`src/rtl/input_unit_vc.sv`:
```
// input_unit_vc: router input unit with one flit FIFO and one packet FSM per
// virtual channel. Heads are XY-routed, then each VC requests an output VC and
// switch traversal per flit; every forwarded flit returns one credit upstream.
// Define INPUT_UNIT_PROTOCOL_CHECK_EN to enable the sticky o_error flag and the
// discarding of stray BODY/TAIL flits found at the front of an idle VC.
module input_unit_vc #(
  parameter int FLIT_W    = 34,
  parameter int COORD_W   = 4,
  parameter int NUM_VCS   = 2,
  parameter int BUF_DEPTH = 4,
  parameter int MY_X      = 0,
  parameter int MY_Y      = 0,
  localparam int VC_W     = (NUM_VCS > 1) ? $clog2(NUM_VCS) : 1
) (
  input  logic                 clk,
  input  logic                 reset,
  input  logic                 i_flit_valid,
  input  logic [FLIT_W-1:0]    i_flit,
  input  logic [VC_W-1:0]      i_flit_vc,
  output logic                 o_credit_valid,
  output logic [VC_W-1:0]      o_credit_vc,
  output logic [NUM_VCS-1:0]   o_vc_req,
  input  logic [NUM_VCS-1:0]   i_vc_ack,
  output logic [NUM_VCS-1:0]   o_switch_req,
  input  logic [NUM_VCS-1:0]   i_switch_ack,
  output logic [5*NUM_VCS-1:0] o_route,
  output logic                 o_flit_valid,
  output logic [FLIT_W-1:0]    o_flit,
  output logic [VC_W-1:0]      o_flit_vc,
  output logic                 o_error
);

  localparam int PTR_W = $clog2(BUF_DEPTH);
  localparam int CNT_W = PTR_W + 1;

  typedef enum logic [1:0] {S_IDLE, S_ROUTING, S_WAITING, S_ACTIVE} vcState_t;

  logic [FLIT_W-1:0]  r_buf   [NUM_VCS][BUF_DEPTH];
  logic [PTR_W-1:0]   r_wrPtr [NUM_VCS];
  logic [PTR_W-1:0]   r_rdPtr [NUM_VCS];
  logic [CNT_W-1:0]   r_count [NUM_VCS];
  vcState_t           r_state [NUM_VCS];
  logic [4:0]         r_route [NUM_VCS];
  logic               r_flitValid;
  logic [FLIT_W-1:0]  r_flit;
  logic [VC_W-1:0]    r_flitVc;
  logic               r_creditValid;
  logic [VC_W-1:0]    r_creditVc;

  logic [FLIT_W-1:0]  w_front [NUM_VCS];
  logic [NUM_VCS-1:0] w_notEmpty;
  logic [NUM_VCS-1:0] w_frontIsHead;
  logic [NUM_VCS-1:0] w_frontEndsPkt;
  logic [NUM_VCS-1:0] w_ackSel;
  logic [NUM_VCS-1:0] w_pop;
  logic [NUM_VCS-1:0] w_discard;
  logic [NUM_VCS-1:0] w_deq;
  logic [NUM_VCS-1:0] w_push;
  logic               w_anyPop;
  logic [VC_W-1:0]    w_popVc;
  logic [FLIT_W-1:0]  w_popFlit;
  logic [VC_W-1:0]    w_deqVc;

  // XY routing: resolve X first, then Y, unsigned compares against our position
  function automatic logic [4:0] xyRoute(input logic [2*COORD_W-1:0] dest);
    logic [COORD_W-1:0] dx;
    logic [COORD_W-1:0] dy;
    dx = dest[COORD_W-1:0];
    dy = dest[2*COORD_W-1:COORD_W];
    if (dx > COORD_W'(MY_X))      xyRoute = 5'b00100;
    else if (dx < COORD_W'(MY_X)) xyRoute = 5'b10000;
    else if (dy > COORD_W'(MY_Y)) xyRoute = 5'b00010;
    else if (dy < COORD_W'(MY_Y)) xyRoute = 5'b01000;
    else                          xyRoute = 5'b00001;
  endfunction

  // Decode the flit sitting at the front of each VC FIFO
  always_comb begin
    for (int v = 0; v < NUM_VCS; v++) begin
      w_front[v]        = r_buf[v][r_rdPtr[v]];
      w_notEmpty[v]     = (r_count[v] != '0);
      w_frontIsHead[v]  = r_buf[v][r_rdPtr[v]][FLIT_W-1];
      w_frontEndsPkt[v] = r_buf[v][r_rdPtr[v]][FLIT_W-2];
    end
  end

  // When several switch grants arrive together only the lowest index is honoured
  assign w_ackSel = i_switch_ack & (~i_switch_ack + NUM_VCS'(1));

  // A granted VC pops only while ACTIVE and holding a flit
  always_comb begin
    w_pop     = '0;
    w_anyPop  = 1'b0;
    w_popVc   = '0;
    w_popFlit = '0;
    for (int v = 0; v < NUM_VCS; v++) begin
      if (w_ackSel[v] && (r_state[v] == S_ACTIVE) && w_notEmpty[v]) begin
        w_pop[v]  = 1'b1;
        w_anyPop  = 1'b1;
        w_popVc   = VC_W'(v);
        w_popFlit = w_front[v];
      end
    end
  end

`ifdef INPUT_UNIT_PROTOCOL_CHECK_EN
  logic r_error;
  logic w_overflow;
  logic w_stray;
  logic w_multiAck;

  // Drop one stray BODY/TAIL from an idle VC when no switch pop needs the credit port
  always_comb begin
    logic found;
    found     = 1'b0;
    w_discard = '0;
    for (int v = 0; v < NUM_VCS; v++) begin
      if (!found && !w_anyPop && (r_state[v] == S_IDLE) && w_notEmpty[v] && !w_frontIsHead[v]) begin
        w_discard[v] = 1'b1;
        found        = 1'b1;
      end
    end
  end

  // Detect the protocol violations that set the sticky error flag
  always_comb begin
    w_overflow = 1'b0;
    w_stray    = 1'b0;
    for (int v = 0; v < NUM_VCS; v++) begin
      if (i_flit_valid && (i_flit_vc == VC_W'(v)) && (r_count[v] == CNT_W'(BUF_DEPTH)) && !w_deq[v])
        w_overflow = 1'b1;
      if ((r_state[v] == S_IDLE) && w_notEmpty[v] && !w_frontIsHead[v])
        w_stray = 1'b1;
    end
    w_multiAck = |(i_switch_ack & (i_switch_ack - NUM_VCS'(1)));
  end

  // Hold the error flag until reset
  always_ff @(posedge clk) begin
    if (reset) r_error <= 1'b0;
    else       r_error <= r_error | w_overflow | w_stray | w_multiAck;
  end

  assign o_error = r_error;
`else
  assign w_discard = '0;
  assign o_error   = 1'b0;
`endif

  assign w_deq = w_pop | w_discard;

  // Accept a push if there is room, or if the same VC frees a slot this cycle
  always_comb begin
    w_push  = '0;
    w_deqVc = '0;
    for (int v = 0; v < NUM_VCS; v++) begin
      if (i_flit_valid && (i_flit_vc == VC_W'(v)) && ((r_count[v] < CNT_W'(BUF_DEPTH)) || w_deq[v]))
        w_push[v] = 1'b1;
      if (w_deq[v])
        w_deqVc = VC_W'(v);
    end
  end

  // Store accepted flits; storage needs no reset since occupancy gates reads
  always_ff @(posedge clk) begin
    for (int v = 0; v < NUM_VCS; v++) begin
      if (w_push[v]) r_buf[v][r_wrPtr[v]] <= i_flit;
    end
  end

  // Advance FIFO pointers and occupancy; reset empties every VC
  always_ff @(posedge clk) begin
    if (reset) begin
      for (int v = 0; v < NUM_VCS; v++) begin
        r_wrPtr[v] <= '0;
        r_rdPtr[v] <= '0;
        r_count[v] <= '0;
      end
    end else begin
      for (int v = 0; v < NUM_VCS; v++) begin
        if (w_push[v]) r_wrPtr[v] <= r_wrPtr[v] + PTR_W'(1);
        if (w_deq[v])  r_rdPtr[v] <= r_rdPtr[v] + PTR_W'(1);
        r_count[v] <= r_count[v] + CNT_W'(w_push[v]) - CNT_W'(w_deq[v]);
      end
    end
  end

  // Per-VC packet FSM; the route is held from ROUTING exit until back in IDLE
  always_ff @(posedge clk) begin
    if (reset) begin
      for (int v = 0; v < NUM_VCS; v++) begin
        r_state[v] <= S_IDLE;
        r_route[v] <= '0;
      end
    end else begin
      for (int v = 0; v < NUM_VCS; v++) begin
        case (r_state[v])
          S_IDLE: begin
            if (w_notEmpty[v] && w_frontIsHead[v]) r_state[v] <= S_ROUTING;
          end
          S_ROUTING: begin
            r_route[v] <= xyRoute(w_front[v][2*COORD_W-1:0]);
            r_state[v] <= S_WAITING;
          end
          S_WAITING: begin
            if (i_vc_ack[v]) r_state[v] <= S_ACTIVE;
          end
          S_ACTIVE: begin
            if (w_pop[v] && w_frontEndsPkt[v]) begin
              r_state[v] <= S_IDLE;
              r_route[v] <= '0;
            end
          end
          default: r_state[v] <= S_IDLE;
        endcase
      end
    end
  end

  // Register the forwarded flit together with its upstream credit
  always_ff @(posedge clk) begin
    if (reset) begin
      r_flitValid   <= 1'b0;
      r_flit        <= '0;
      r_flitVc      <= '0;
      r_creditValid <= 1'b0;
      r_creditVc    <= '0;
    end else begin
      r_flitValid   <= w_anyPop;
      r_flit        <= w_anyPop ? w_popFlit : '0;
      r_flitVc      <= w_anyPop ? w_popVc : '0;
      r_creditValid <= |w_deq;
      r_creditVc    <= w_deqVc;
    end
  end

  // Allocator requests decode straight from registered state and occupancy
  always_comb begin
    o_vc_req     = '0;
    o_switch_req = '0;
    o_route      = '0;
    for (int v = 0; v < NUM_VCS; v++) begin
      o_vc_req[v]        = (r_state[v] == S_WAITING);
      o_switch_req[v]    = (r_state[v] == S_ACTIVE) && w_notEmpty[v];
      o_route[5*v +: 5]  = r_route[v];
    end
  end

  assign o_flit_valid   = r_flitValid;
  assign o_flit         = r_flit;
  assign o_flit_vc      = r_flitVc;
  assign o_credit_valid = r_creditValid;
  assign o_credit_vc    = r_creditVc;

endmodule

```
`config.mk`:
```
export PLATFORM = asap7
export DESIGN_NAME = input_unit_vc
export DESIGN_NICKNAME = d
export VERILOG_FILES = /design/src/rtl/input_unit_vc.sv
export SDC_FILE = /design/constraint.sdc
export NUM_CORES = 1
export LEC_CHECK = 0
export ABC_AREA = 1
export BUFFER_PORTS_ARGS = -buffer_cell BUFx2_ASAP7_75t_R
export CAP_MARGIN = 20
export CORE_MARGIN = 1
export CORE_UTILIZATION = 35
export CORNER = WC
export DETAILED_ROUTE_END_ITERATION = 8
export GPL_ROUTABILITY_DRIVEN = 0
export PLACE_DENSITY = 0.54
export SYNTH_ARGS = -nofsm -noshare
export SYNTH_HDL_FRONTEND = slang
export SYNTH_SLANG_ARGS = --single-unit
```
`constraint.sdc`:
```
# times in ps, capacitances in fF
create_clock -name clk -period 1340 [get_ports clk]
set_input_delay 201 -clock clk [delete_from_list [all_inputs] [get_ports clk]]
set_output_delay 201 -clock clk [all_outputs]
set_load 1 [all_outputs]
```
==> summary.md, run 1 <==
| Metric | Value |
|---|---|
| Sw Share | `27.43%` |
| Drt first pass iters | `4` |
| Relative slew margins | `18.14%` |
| Post-Syn Area per Cell | `roughly 0.12 um2` |
| Switching pwr | `189.0 uW` |
| Final ANT Viol Nets | `0` |
| Pwr/cell area | `2778 mW/mm2` |
| Critical path arrival | `752 ps` |
| CP bufs+invs | `3` |
| Ratio of final minimum period to clock period | `48.25%` |
| Initial Util | `35.56%` |
| Clock slew at reported path FFs | `23 ps` |
| Synth top area share | `41.07%` |
| Clock buffer depth | `3` |
| Post-synthesis sequential area ratio | `41.07%` |
| Dpl hpwl | `3.419 mm` |
| Clock skew | `about 13 ps` |
| Synthesized area | `236.4 um2` |
| Pre-CTS setup slack | `~540 ps` |
| Share of layout cells above drive strength 1 | `15.40%` |
| DIE AREA | `783.4 um2` |
| Resized Gates After CTS | `0` |
| Most common library cell in the layout ignoring fill and taps | `AO21x1` |
| RSZ-0062 raised after global routing | `false` |
| Hold_buf cts | `0` |
| FF+latch count, synth | `333` |
| Critical Path Stages | `8` |
| Ant diodes | `0` |
| Worst reg2reg path depth | `8` |
| Vias in the first global route | `between 10000 and 15000` |
| CP Launch Type | `flop` |
| Clock Tree Root | `BUFx8` |
| Fin Hold WS | `90.67 ps` |
| Minimum clock period | `646.5 ps` |
| DR DRC count | `0` |
| Pin count of the biggest net entering global routing | `120` |
| Worst skew pair latency | `about 130 ps` |
| Comb pwr share | `23.4%` |
| Crit path max-delay cell type | `DFFHQNx2` |
| Io pins | `between 90 and 100` |
| Final Cell Area | `248.0 um2` |
| Crit-path cells | `INVx2 > BUFx2 > NOR2x1 > OAI22x1 > OAI21x1 > INVx1 > AOI21x1 > AOI21x1` |
| Cell Count, Final, Fillers Out | `2153` |
| Placed Cells | `~2100` |
| Hold path cells | `2` |
| Leading area contributor after synthesis | `DFFHQNx1` |
| Count of final max-slew check failures | `0` |
| Run status | `finished, final reports clean` |
| Gr ovfl total | `0` |
| DRT iter0 DRCs | `331` |
| Internal power | `497.0 uW` |
| TritonCTS Buffers | `20` |
| Largest fanout on the critical path | `31` |
| Req. time, crit path | `1445 ps` |
| Post-CTS setup buffer count | `0` |
| Crit path max-delay family | `buffers and inverters` |
| Maximum vdd drop | `0.001111 V` |
| Top post-synthesis cells by area | `DFFHQNx1 41%, AO21x1 16%, NAND2x1 9.4%` |
| P&R area growth vs syn | `4.878%` |
| Vias | `around 16000` |
| Yosys cell types | `31` |
| Yosys warns | `1` |
| CP most frequent cell | `AOI21x1` |
| CTS H-tree depth | `1` |
| Die width | `27.99 um` |
| Power, Total | `688.9 uW` |
| Maxcap violations | `0` |
| Clk pwr share | `24.9%` |
| Flop pwr share | `51.7%` |
| First-pass GRT wire length | `8.188 mm` |
| Port Buf Inserts | `89` |
| Vias per std cell | `7.441` |
| Final setup viols | `0` |
| Worst Tran Pin Value | `262.0 ps` |
| Setup ws final | `693.5 ps` |
| Setup TNS | `0 ps` |
| CTS tree | `built` |
| Row Count | `95` |
| Drt wl/cell | `2.522 um` |
| GRT Total Usage | `a little over 8%` |
| Core footprint | `664.8 um2` |
| Hold/Removal Path Class | `flop to flop` |
| Hold Vio Cnt, Final | `0` |
| Static Leakage | `2892 nW` |
| Clock Sink Count | `333` |
| Layout Nets | `1947` |
| Final core area utilization | `37.30%` |
| Synth Instances | `1918` |
| Die height | `27.99 um` |
| Crit. End Element | `flop` |
| Max Fclk | `1547 MHz` |
| Kind of critical path | `flop to flop` |
| DP Area | `239.9 um2` |
| Commonest cells after routing, fill and taps aside | `440 x AO21x1, 329 x DFFHQNx1, 255 x NAND2x1, 153 x INVx1, 141 x OR3x1` |
| Routed wire length | `5.430 mm` |
| CP peak stage delay | `163 ps` |
==> sequential cells by signal, summed over array words and instances, names as in the netlist <==
name            count
r_buf             272
o_flit             34
r_count             6
r_route             6
r_rdPtr             4
r_state             4
r_wrPtr             4
o_credit_valid      1
o_credit_vc         1
o_flit_vc           1
==> routing by layer <==
layer,track usage [%],vias to the layer above,routed length [um]
M6,0,0,0
M1,-,6244,-
M2,21.20,9006,2460
M4,1.038,100,332
M5,1.385,0,115
M7,0,-,0
M3,15.76,670,2522
==> power groups by stage <==
| stage | logic [mW] | clock network (mW) | registers [mW] |
|---|---|---|---|
| after global placement | 0.159 | 0 | 0.363 |
| after detailed placement | 0.160 | 0 | 0.364 |
| after floorplan | 0.148 | 0 | 0.359 |
| after CTS | 0.162 | 0.174 | 0.356 |
| after global routing | 0.170 | 0.181 | 0.359 |
| final | 0.162 | 0.171 | 0.356 |
==> cells by family (layout without fill, tap and decap cells) <==
logic type	after synthesis	after routing	synth area share (%)
AOI/OAI and AO/OA	634	634	25.50
and+or+nand+nor	625	625	24.79
DFF	333	333	41.07
buffers and inverters	321	314	8.325
adders and majority gates	3	3	0.2282
other	1	5	0.01850
xor gates and xnor gates	1	1	0.06783
==> cells in the mapped netlist <==
library cell,count
AND2x2,29
AND2x4,4
AND3x1,9
AND3x4,1
AND4x1,1
AO21x1,440
AOI21x1,63
BUFx12f,1
BUFx2,123
BUFx3,21
BUFx4f,2
BUFx6f,6
DFFHQNx1,333
FAx1,2
INVx1,161
INVx2,5
INVx4,2
MAJx2,1
NAND2x1,255
NAND2x2,6
NAND3x1,39
NOR2x1,131
NOR2x2,4
NOR3x1,2
OA21x2,81
OAI21x1,38
OAI22x1,12
OR2x2,3
OR3x1,141
TIELOx1,1
XOR2x2,1
==> worst register-to-register path, stage delays in order (launching register included) <==
cell	delay [ps]
DFFHQNx2	163
INVx2	105
BUFx2	134
NOR2x1	53
OAI22x1	56
OAI21x1	34
INVx1	35
AOI21x1	25
AOI21x1	19
==> area by class of cell <==
class                           instances  area, um2
Clock buffer                           34      7.727
Tap cell                              238      6.940
Sequential cell                       333      97.18
Timing Repair Buffer                  112      8.617
Tie cell                                5     0.2187
Inverter                              168      7.684
Fill cell                            3239      416.9
Multi-Input combinational cell       1263      119.6
==> path summary, 6_finish.rpt <==
| check | start | to | slack, ps |
|---|---|---|---|
| setup / recovery | r_rdPtr[0][3] | r_state[1][0] | 693 |
| hold / removal | r_buf[0][167] | r_buf[0][167] | 91 |
| setup reg to reg | r_rdPtr[0][3] | r_state[1][0] | 693 |
| hold reg to reg | r_buf[0][167] | r_buf[0][167] | 91 |
Note: power is estimated with default switching activity, not from simulation.
==> inputs of run 2 (changes only) <==
==> constraint.sdc (replaced) <==
# times in ps, capacitances in fF
create_clock -name clk -period 620 [get_ports clk]
set_input_delay 93 -clock clk [delete_from_list [all_inputs] [get_ports clk]]
set_output_delay 93 -clock clk [all_outputs]
set_load 1 [all_outputs]
==> run 2 against run 1 <==
  * Non-clock buffer count is 27 higher
  * Largest power group unchanged
  * Largest cell class unchanged
  * Maximum frequency up 27%
  * Hold slack got worse by 84 ps
  * Clock power up 120%
  * Worst setup slack got worse by 580 ps
  * Cell area rose by 1.2%
  * Power grew 120%
  * Clock skew about the same
  * Cell count is 1.3% higher
  * First-iteration DRC count grew 16%
  * Register-to-register slack worse by 580 ps
  * Via count up 1.9%
==> summary.md, run 2 (synthesized netlist as in run 1, its figures left out) <==
| Metric | Value |
|---|---|
| Run status | `finished, final reports clean` |
| Row Count | `95 (unchanged)` |
| Drt wl/cell | `2.528 um (+0.23%)` |
| Minimum clock period | `508.9 ps (-137.6 ps)` |
| Crit. End Element | `flop` |
| Clock slew at reported path FFs | `29 ps (+5 ps)` |
| Core footprint | `664.8 um2 (unchanged)` |
| RSZ-0062 raised after global routing | `false` |
| Internal power | `1.086 mW (+120%)` |
| Power, Total | `1.499 mW (+120%)` |
| Vias | `16320 (+1.9%)` |
| P&R area growth vs syn | `6.185%` |
| Final ANT Viol Nets | `0 (unchanged)` |
| Layout Nets | `1974 (+1.4%)` |
| Ant diodes | `0 (unchanged)` |
| Clock skew | `13.50 ps (+0.03150 ps)` |
| CP most frequent cell | `AO21x1` |
| GRT Total Usage | `8.202% (+0.094 points)` |
| DIE AREA | `783.4 um2 (unchanged)` |
| Req. time, crit path | `737 ps (-709 ps)` |
| Clock buffer depth | `3 (unchanged)` |
| TritonCTS Buffers | `20 (unchanged)` |
| CTS H-tree depth | `1 (unchanged)` |
| Flop pwr share | `51.2% (-0.5 points)` |
| Hold Vio Cnt, Final | `0 (unchanged)` |
| Die width | `27.99 um (unchanged)` |
| CTS tree | `built` |
| DRT iter0 DRCs | `384 (+16%)` |
| CP bufs+invs | `1 (-2)` |
| Kind of critical path | `flop to flop` |
| Resized Gates After CTS | `0 (unchanged)` |
| Clock Sink Count | `333 (unchanged)` |
| Max Fclk | `1965 MHz (+27%)` |
| Port Buf Inserts | `89 (unchanged)` |
| Clk pwr share | `25.4% (+0.5 points)` |
| Dpl hpwl | `3.480 mm (+1.8%)` |
| Static Leakage | `2977 nW (+2.9%)` |
| Maxcap violations | `0 (unchanged)` |
| Pwr/cell area | `5972 mW/mm2 (+110%)` |
| Ratio of final minimum period to clock period | `82.08% (+34 points)` |
| Fin Hold WS | `6.531 ps (-84.14 ps)` |
| Die height | `27.99 um (unchanged)` |
| Relative slew margins | `16.87% (-1.3 points)` |
| Maximum vdd drop | `0.002311 V (+110%)` |
| M3 wire length | `2.541 mm (+0.75%)` |
| Gr ovfl total | `0 (unchanged)` |
| Worst Tran Pin Value | `266.0 ps (+4.068 ps)` |
| CP Launch Type | `flop` |
| Critical path arrival | `626 ps (-126 ps)` |
| Commonest cells after routing, fill and taps aside | `440 x AO21x1, 329 x DFFHQNx1, 255 x NAND2x1, 153 x INVx1, 141 x OR3x1` |
| Largest fanout on the critical path | `32 (+3.2%)` |
| Initial Util | `35.56% (unchanged)` |
| Switching pwr | `410.2 uW (+120%)` |
| Worst skew pair latency | `131 ps (about the same)` |
| Crit path max-delay family | `simple AND/OR/NAND/NOR gates` |
| Clock Tree Root | `BUFx8` |
| Final setup viols | `0 (unchanged)` |
| M2 Wirelength | `2.471 mm (+0.45%)` |
| Vias in the first global route | `14540 (+0.34%)` |
| CP peak stage delay | `125 ps (-38 ps)` |
| Routed wire length | `5.513 mm (+1.5%)` |
| First-pass GRT wire length | `8.287 mm (+1.2%)` |
| Vias per std cell | `7.482 (+0.55%)` |
| Crit path max-delay cell type | `DFFHQNx1` |
| Comb pwr share | `23.4% (about the same)` |
| Share of layout cells above drive strength 1 | `16.62% (+1.2 points)` |
| Setup TNS | `0 ps (unchanged)` |
| Count of final max-slew check failures | `0 (unchanged)` |
| Sw Share | `27.36% (-0.070 points)` |
| DR DRC count | `0 (unchanged)` |
| Pin count of the biggest net entering global routing | `92 (-23%)` |
| Hold/Removal Path Class | `input pin to flop` |
| Max reg flops | `272 (unchanged)` |
| Crit-path cells | `NOR2x2 > AO21x1 > AND3x4 > NAND2x2 > BUFx6f > NOR2x1 > AO21x1` |
| Most common library cell in the layout ignoring fill and taps | `AO21x1` |
| Drt first pass iters | `4 (unchanged)` |
| M4 Wirelength | `396 um (+19%)` |
| Final core area utilization | `37.76% (+0.46 points)` |
| Io pins | `95 (unchanged)` |
## run 2: metrics by stage
step           instance area [um2]  cells  worst slack, ps
2_1_floorplan                236.6   1922            170.0
3_3_place_gp                 242.4   2137            113.5
3_5_place_dp                 242.4   2137            109.5
4_1_cts                      250.5   2173            109.5
5_1_grt                      251.1   2181            87.89
6_report                     251.1   2181            111.1
## run 2: worst paths after layout
kind / from / to / slack [ps] / cells after the start
max reg2reg: r_state[1][1] / r_buf[0][267] / 111 / 7
min: i_flit[32] / r_buf[0][270] / 7 / 2
min reg2reg: r_buf[0][152] / r_buf[0][152] / 92 / 2
max: r_state[1][1] / r_buf[0][267] / 111 / 7
## run 2: area by class of cell
cell class                 count  area [um2]
fill                        3220       413.8
timing repair buffer         139       11.40
clock buffer                  34       7.961
clock inverter                 1     0.07290
tap                          238       6.940
tie                            5      0.2187
sequential                   333       97.18
inverter                     168       7.684
multi-input combinational   1263       119.6
## run 2: power by group through the flow
stage / sequential (mW) / combinational, mW / clock [mW]
after CTS: 0.768 / 0.351 / 0.386
after global routing: 0.775 / 0.369 / 0.401
after detailed placement: 0.784 / 0.348 / 0
after global placement: 0.783 / 0.346 / 0
final: 0.768 / 0.351 / 0.381
after floorplan: 0.774 / 0.317 / 0
## run 2: metal layers
| layer | share of wire (%) | track usage [%] | vias up |
|---|---|---|---|
| M1 | - | - | 6299 |
| M3 | 46 | 15.73 | 765 |
| M5 | 1.9 | 1.243 | 0 |
| M4 | 7.2 | 1.311 | 98 |
| M6 | 0 | 0 | 0 |
| M2 | 45 | 21.59 | 9156 |
| M7 | 0 | 0 | - |
## run 2: timing repair
action,CTS,global route
hold endpoints to repair,1,8
setup buffers,0,0
hold buffers,1,8
==> inputs of run 3 (changes only) <==
--- a/config.mk
+++ b/config.mk
@@ -5,7 +5,7 @@
 export SDC_FILE = /design/constraint.sdc
 export NUM_CORES = 1
 export LEC_CHECK = 0
-export ABC_AREA = 1
+export ABC_AREA = 0
 export BUFFER_PORTS_ARGS = -buffer_cell BUFx2_ASAP7_75t_R
 export CAP_MARGIN = 20
 export CORE_MARGIN = 1
==> constraint.sdc (replaced) <==
# times in ps, capacitances in fF
create_clock -name clk -period 475 [get_ports clk]
set_input_delay 71.25 -clock clk [delete_from_list [all_inputs] [get_ports clk]]
set_output_delay 71.25 -clock clk [all_outputs]
set_load 1 [all_outputs]
==> run 3 against run 2 <==
  * Wire length fell by 18%
  * Cell count shrank 11%
  * Synthesized cell count shrank 12%
  * Synthesized area decreased by 7.5%
  * Clock skew decreased by 0.058 ps
  * Utilization grew 0.13 points
  * Sequential share of layout area up 2.7 points
  * Clock power up 41%
  * Worst setup slack lost 84 ps
  * Clock-buffer cell count down 5
  * Sequential power is 27% higher
  * Critical path type is now flop to output pin
  * Critical endpoint is now o_switch_req[1]
  * Largest cell class unchanged
==> summary.md, run 3 <==
| Metric | Value |
|---|---|
| Routed wire length | `4.516 mm (-18%)` |
| CTS H-tree depth | `1 (unchanged)` |
| Cell Count, Final, Fillers Out | `1941 (-11%)` |
| Yosys warns | `1 (unchanged)` |
| Clock skew | `13.44 ps (-0.05800 ps)` |
| Critical path arrival | `377 ps (-249 ps)` |
| Vias per std cell | `7.246 (-3.2%)` |
| Maximum vdd drop | `0.002773 V (+20%)` |
| FF+latch count, synth | `333 (unchanged)` |
| Clock slew at reported path FFs | `24 ps (-5 ps)` |
| FF-to-FF setup slack | `32 ps (-79 ps)` |
| Max Fclk | `2231 MHz` |
| Clock Tree Root | `BUFx8` |
| Hold_sp | `i_vc_ack[0]` |
| DR DRC count | `0 (unchanged)` |
| Maxcap violations | `0 (unchanged)` |
| Max reg flops | `272 (unchanged)` |
| Worst skew pair latency | `129 ps (-2 ps)` |
| Initial Util | `35.27% (-0.29 points)` |
| RR Startpoint | `r_rdPtr[0][0]` |
| RSZ-0062 raised after global routing | `false` |
| Run status | `finished, final reports clean` |
| Post-Syn Area per Cell | `0.1289 um2 (+4.6%)` |
| Count of final max-slew check failures | `0 (unchanged)` |
| Crit. End Element | `output pin` |
| Pwr/cell area | `7962 mW/mm2 (+33%)` |
| Kind of critical path | `flop to output pin` |
| Layout Nets | `1787 (-9.5%)` |
| Synth Instances | `1696 (-12%)` |
| CTS tree | `built` |
| Commonest cells after routing, fill and taps aside | `329 x DFFHQNx1, 326 x NAND2x1, 254 x OA21x2, 163 x INVx1, 149 x BUFx2` |
| Relative slew margins | `45.85% (+29 points)` |
| Most common cell in the netlist | `DFFHQNx1` |
| Drt wl/cell | `2.327 um (-8.0%)` |
| Top FF cell, synth | `DFFHQNx1` |
| Port Buf Inserts | `89 (unchanged)` |
| Die width | `26.99 um (-3.6%)` |
| Hold/Removal Path Class | `input pin to flop` |
| Static Leakage | `2998 nW (+0.71%)` |
| Leading area contributor after synthesis | `DFFHQNx1` |
| Clock buffer depth | `3 (unchanged)` |
| First-pass GRT wire length | `6.900 mm (-17%)` |
| Largest fanout on the critical path | `6 (-81%)` |
| Worst reg2reg path depth | `6 (-1)` |
| Hold path cells | `3 (+1)` |
| Req. time, crit path | `404 ps (-333 ps)` |
| Synth top area share | `44.42% (+3.4 points)` |
| Ant diodes | `0 (unchanged)` |
| Worst Tran Pin Value | `173.3 ps (-92.73 ps)` |
| Setup TNS | `0 ps (unchanged)` |
| Drt first pass iters | `4 (unchanged)` |
| Pin count of the biggest net entering global routing | `43 (-53%)` |
| Most common library cell in the layout ignoring fill and taps | `DFFHQNx1` |
| Ratio of final minimum period to clock period | `94.38%` |
| Minimum clock period | `448.3 ps` |
| Io pins | `95 (unchanged)` |
| Hold Vio Cnt, Final | `0 (unchanged)` |
| Synthesized area | `218.6 um2 (-7.5%)` |
| Yosys cell types | `38 (+23%)` |
| Top post-synthesis cells by area | `DFFHQNx1 44%, NAND2x1 13%, OA21x2 12%` |
| DP Area | `222.8 um2 (-8.1%)` |
| Share of layout cells above drive strength 1 | `35.57% (+19 points)` |
| Final ANT Viol Nets | `0 (unchanged)` |
| WHS Endpoint | `r_state[0][0]` |
| Asr flop ratio synth | `0% (unchanged)` |
| P&R area growth vs syn | `7.423%` |
| Core footprint | `619.7 um2 (-6.8%)` |
| Final setup viols | `0 (unchanged)` |
| Clock Sink Count | `333 (unchanged)` |
| Vias | `14060 (-14%)` |
| Vias in the first global route | `12720 (-13%)` |
| Resized Gates After CTS | `0 (unchanged)` |
| Dpl hpwl | `2.940 mm (-16%)` |
| Post-synth top cells | `333 x DFFHQNx1, 326 x NAND2x1, 254 x OA21x2` |
| DIE AREA | `728.5 um2 (-7.0%)` |
| Row Count | `92 (-3.2%)` |
| Gr ovfl total | `0 (unchanged)` |
| Fin Hold WS | `10.16 ps (+3.629 ps)` |
| Placed Cells | `1869 (-13%)` |
| Post-CTS setup buffer count | `0 (unchanged)` |
| CP Launch Type | `flop` |
| Die height | `26.99 um (-3.6%)` |
| Post-synthesis sequential area ratio | `44.42% (+3.4 points)` |
| Final Cell Area | `234.8 um2 (-6.5%)` |
| GRT Total Usage | `7.309% (-0.89 points)` |
| FF-to-FF End | `o_flit[16]` |
| TritonCTS Buffers | `20 (unchanged)` |
| DRT iter0 DRCs | `212 (-45%)` |
| Power, Total | `1.870 mW (+25%)` |
-- run 3: cell count changes in the layout (fill, tap and decap cells not counted), sizes merged, moves of 42 or more --
| cell | delta |
|---|---|
| NAND2 | +65 |
| OR3 | -132 |
| OA211 | +82 |
| AO21 | -318 |
| AOI21 | -62 |
| NOR2 | -67 |
| OR2 | +42 |
| OA21 | +173 |
-- run 3: logic make-up (layout without fill, tap and decap cells) --
logic type	Yosys count	count (layout)	share of synthesized area [%]
flip-flops	333	333	44.42
buffers and inverters	324	381	9.411
AND/OR/NAND/NOR	496	496	20.24
other	1	5	0.02001
adder cells (fa/ha/maj)	4	4	0.3068
AO/OA/AOI/OAI	533	533	25.24
XOR/XNOR	5	5	0.3668
-- run 3: worst max-delay path, cell delays in order, from the launching register on --
cell and delay, ps:
DFFHQNx1 117, NAND3x1 63, NAND2x1 24, INVx1 16, BUFx2 28
-- run 3: how the worst max path moves through the flow --
stage / to / slack, ps / depth (start not counted) / startpoint
CTS: o_switch_req[1] / 22 / 4 / r_count[0][4]
global placement: o_flit[16] / 51 / 6 / r_rdPtr[0][0]
detailed placement: r_count[0][1] / 47 / 6 / r_count[0][2]
floorplan: r_count[0][5] / 1 / 10 / r_state[1][1]
global route: o_switch_req[1] / 5 / 4 / r_count[0][4]
finish: o_switch_req[1] / 27 / 4 / r_count[0][4]
-- run 3: routing by layer --
metal	wire length [um]	part of all wire [%]	global-route usage, %
M3	2100	47	14.53
M5	102	2.3	1.134
M2	2054	45	18.57
M4	258	5.7	1.297
M7	0	0	0
M6	0	0	0
-- run 3: area by class of cell --
| cell class | count | area, um2 |
|---|---|---|
| fillers | 2914 | 384.9 |
| tie cells | 5 | 0.2187 |
| flip-flops and latches | 333 | 97.19 |
| clock inverters | 7 | 1.079 |
| inverters | 168 | 7.421 |
| clock buffers | 29 | 8.369 |
| repair buffers | 177 | 14.24 |
| well taps | 184 | 5.365 |
| multi-input cells | 1038 | 100.9 |
-- run 3: through the flow --
stage | utilization (%) | setup WS (ps)
6_report | 37.89 | 26.70
5_1_grt | 37.89 | 4.792
4_1_cts | 37.89 | 22.03
3_5_place_dp | 35.94 | 47.10
3_3_place_gp | 35.94 | 50.79
2_1_floorplan | - | 1.330
-- run 3: what timing repair did --
item,4_1_cts,5_1_grt
hold buffers,36,0
endpoints found under the setup margin,0,0
hold endpoints to repair,274,0
-- run 3: where the power goes --
part / switching [mW] / total [mW] / internal, mW
Combinational: 0.130 / 0.361 / 0.229
Clock: 0.238 / 0.537 / 0.299
Sequential: 0.0954 / 0.972 / 0.876
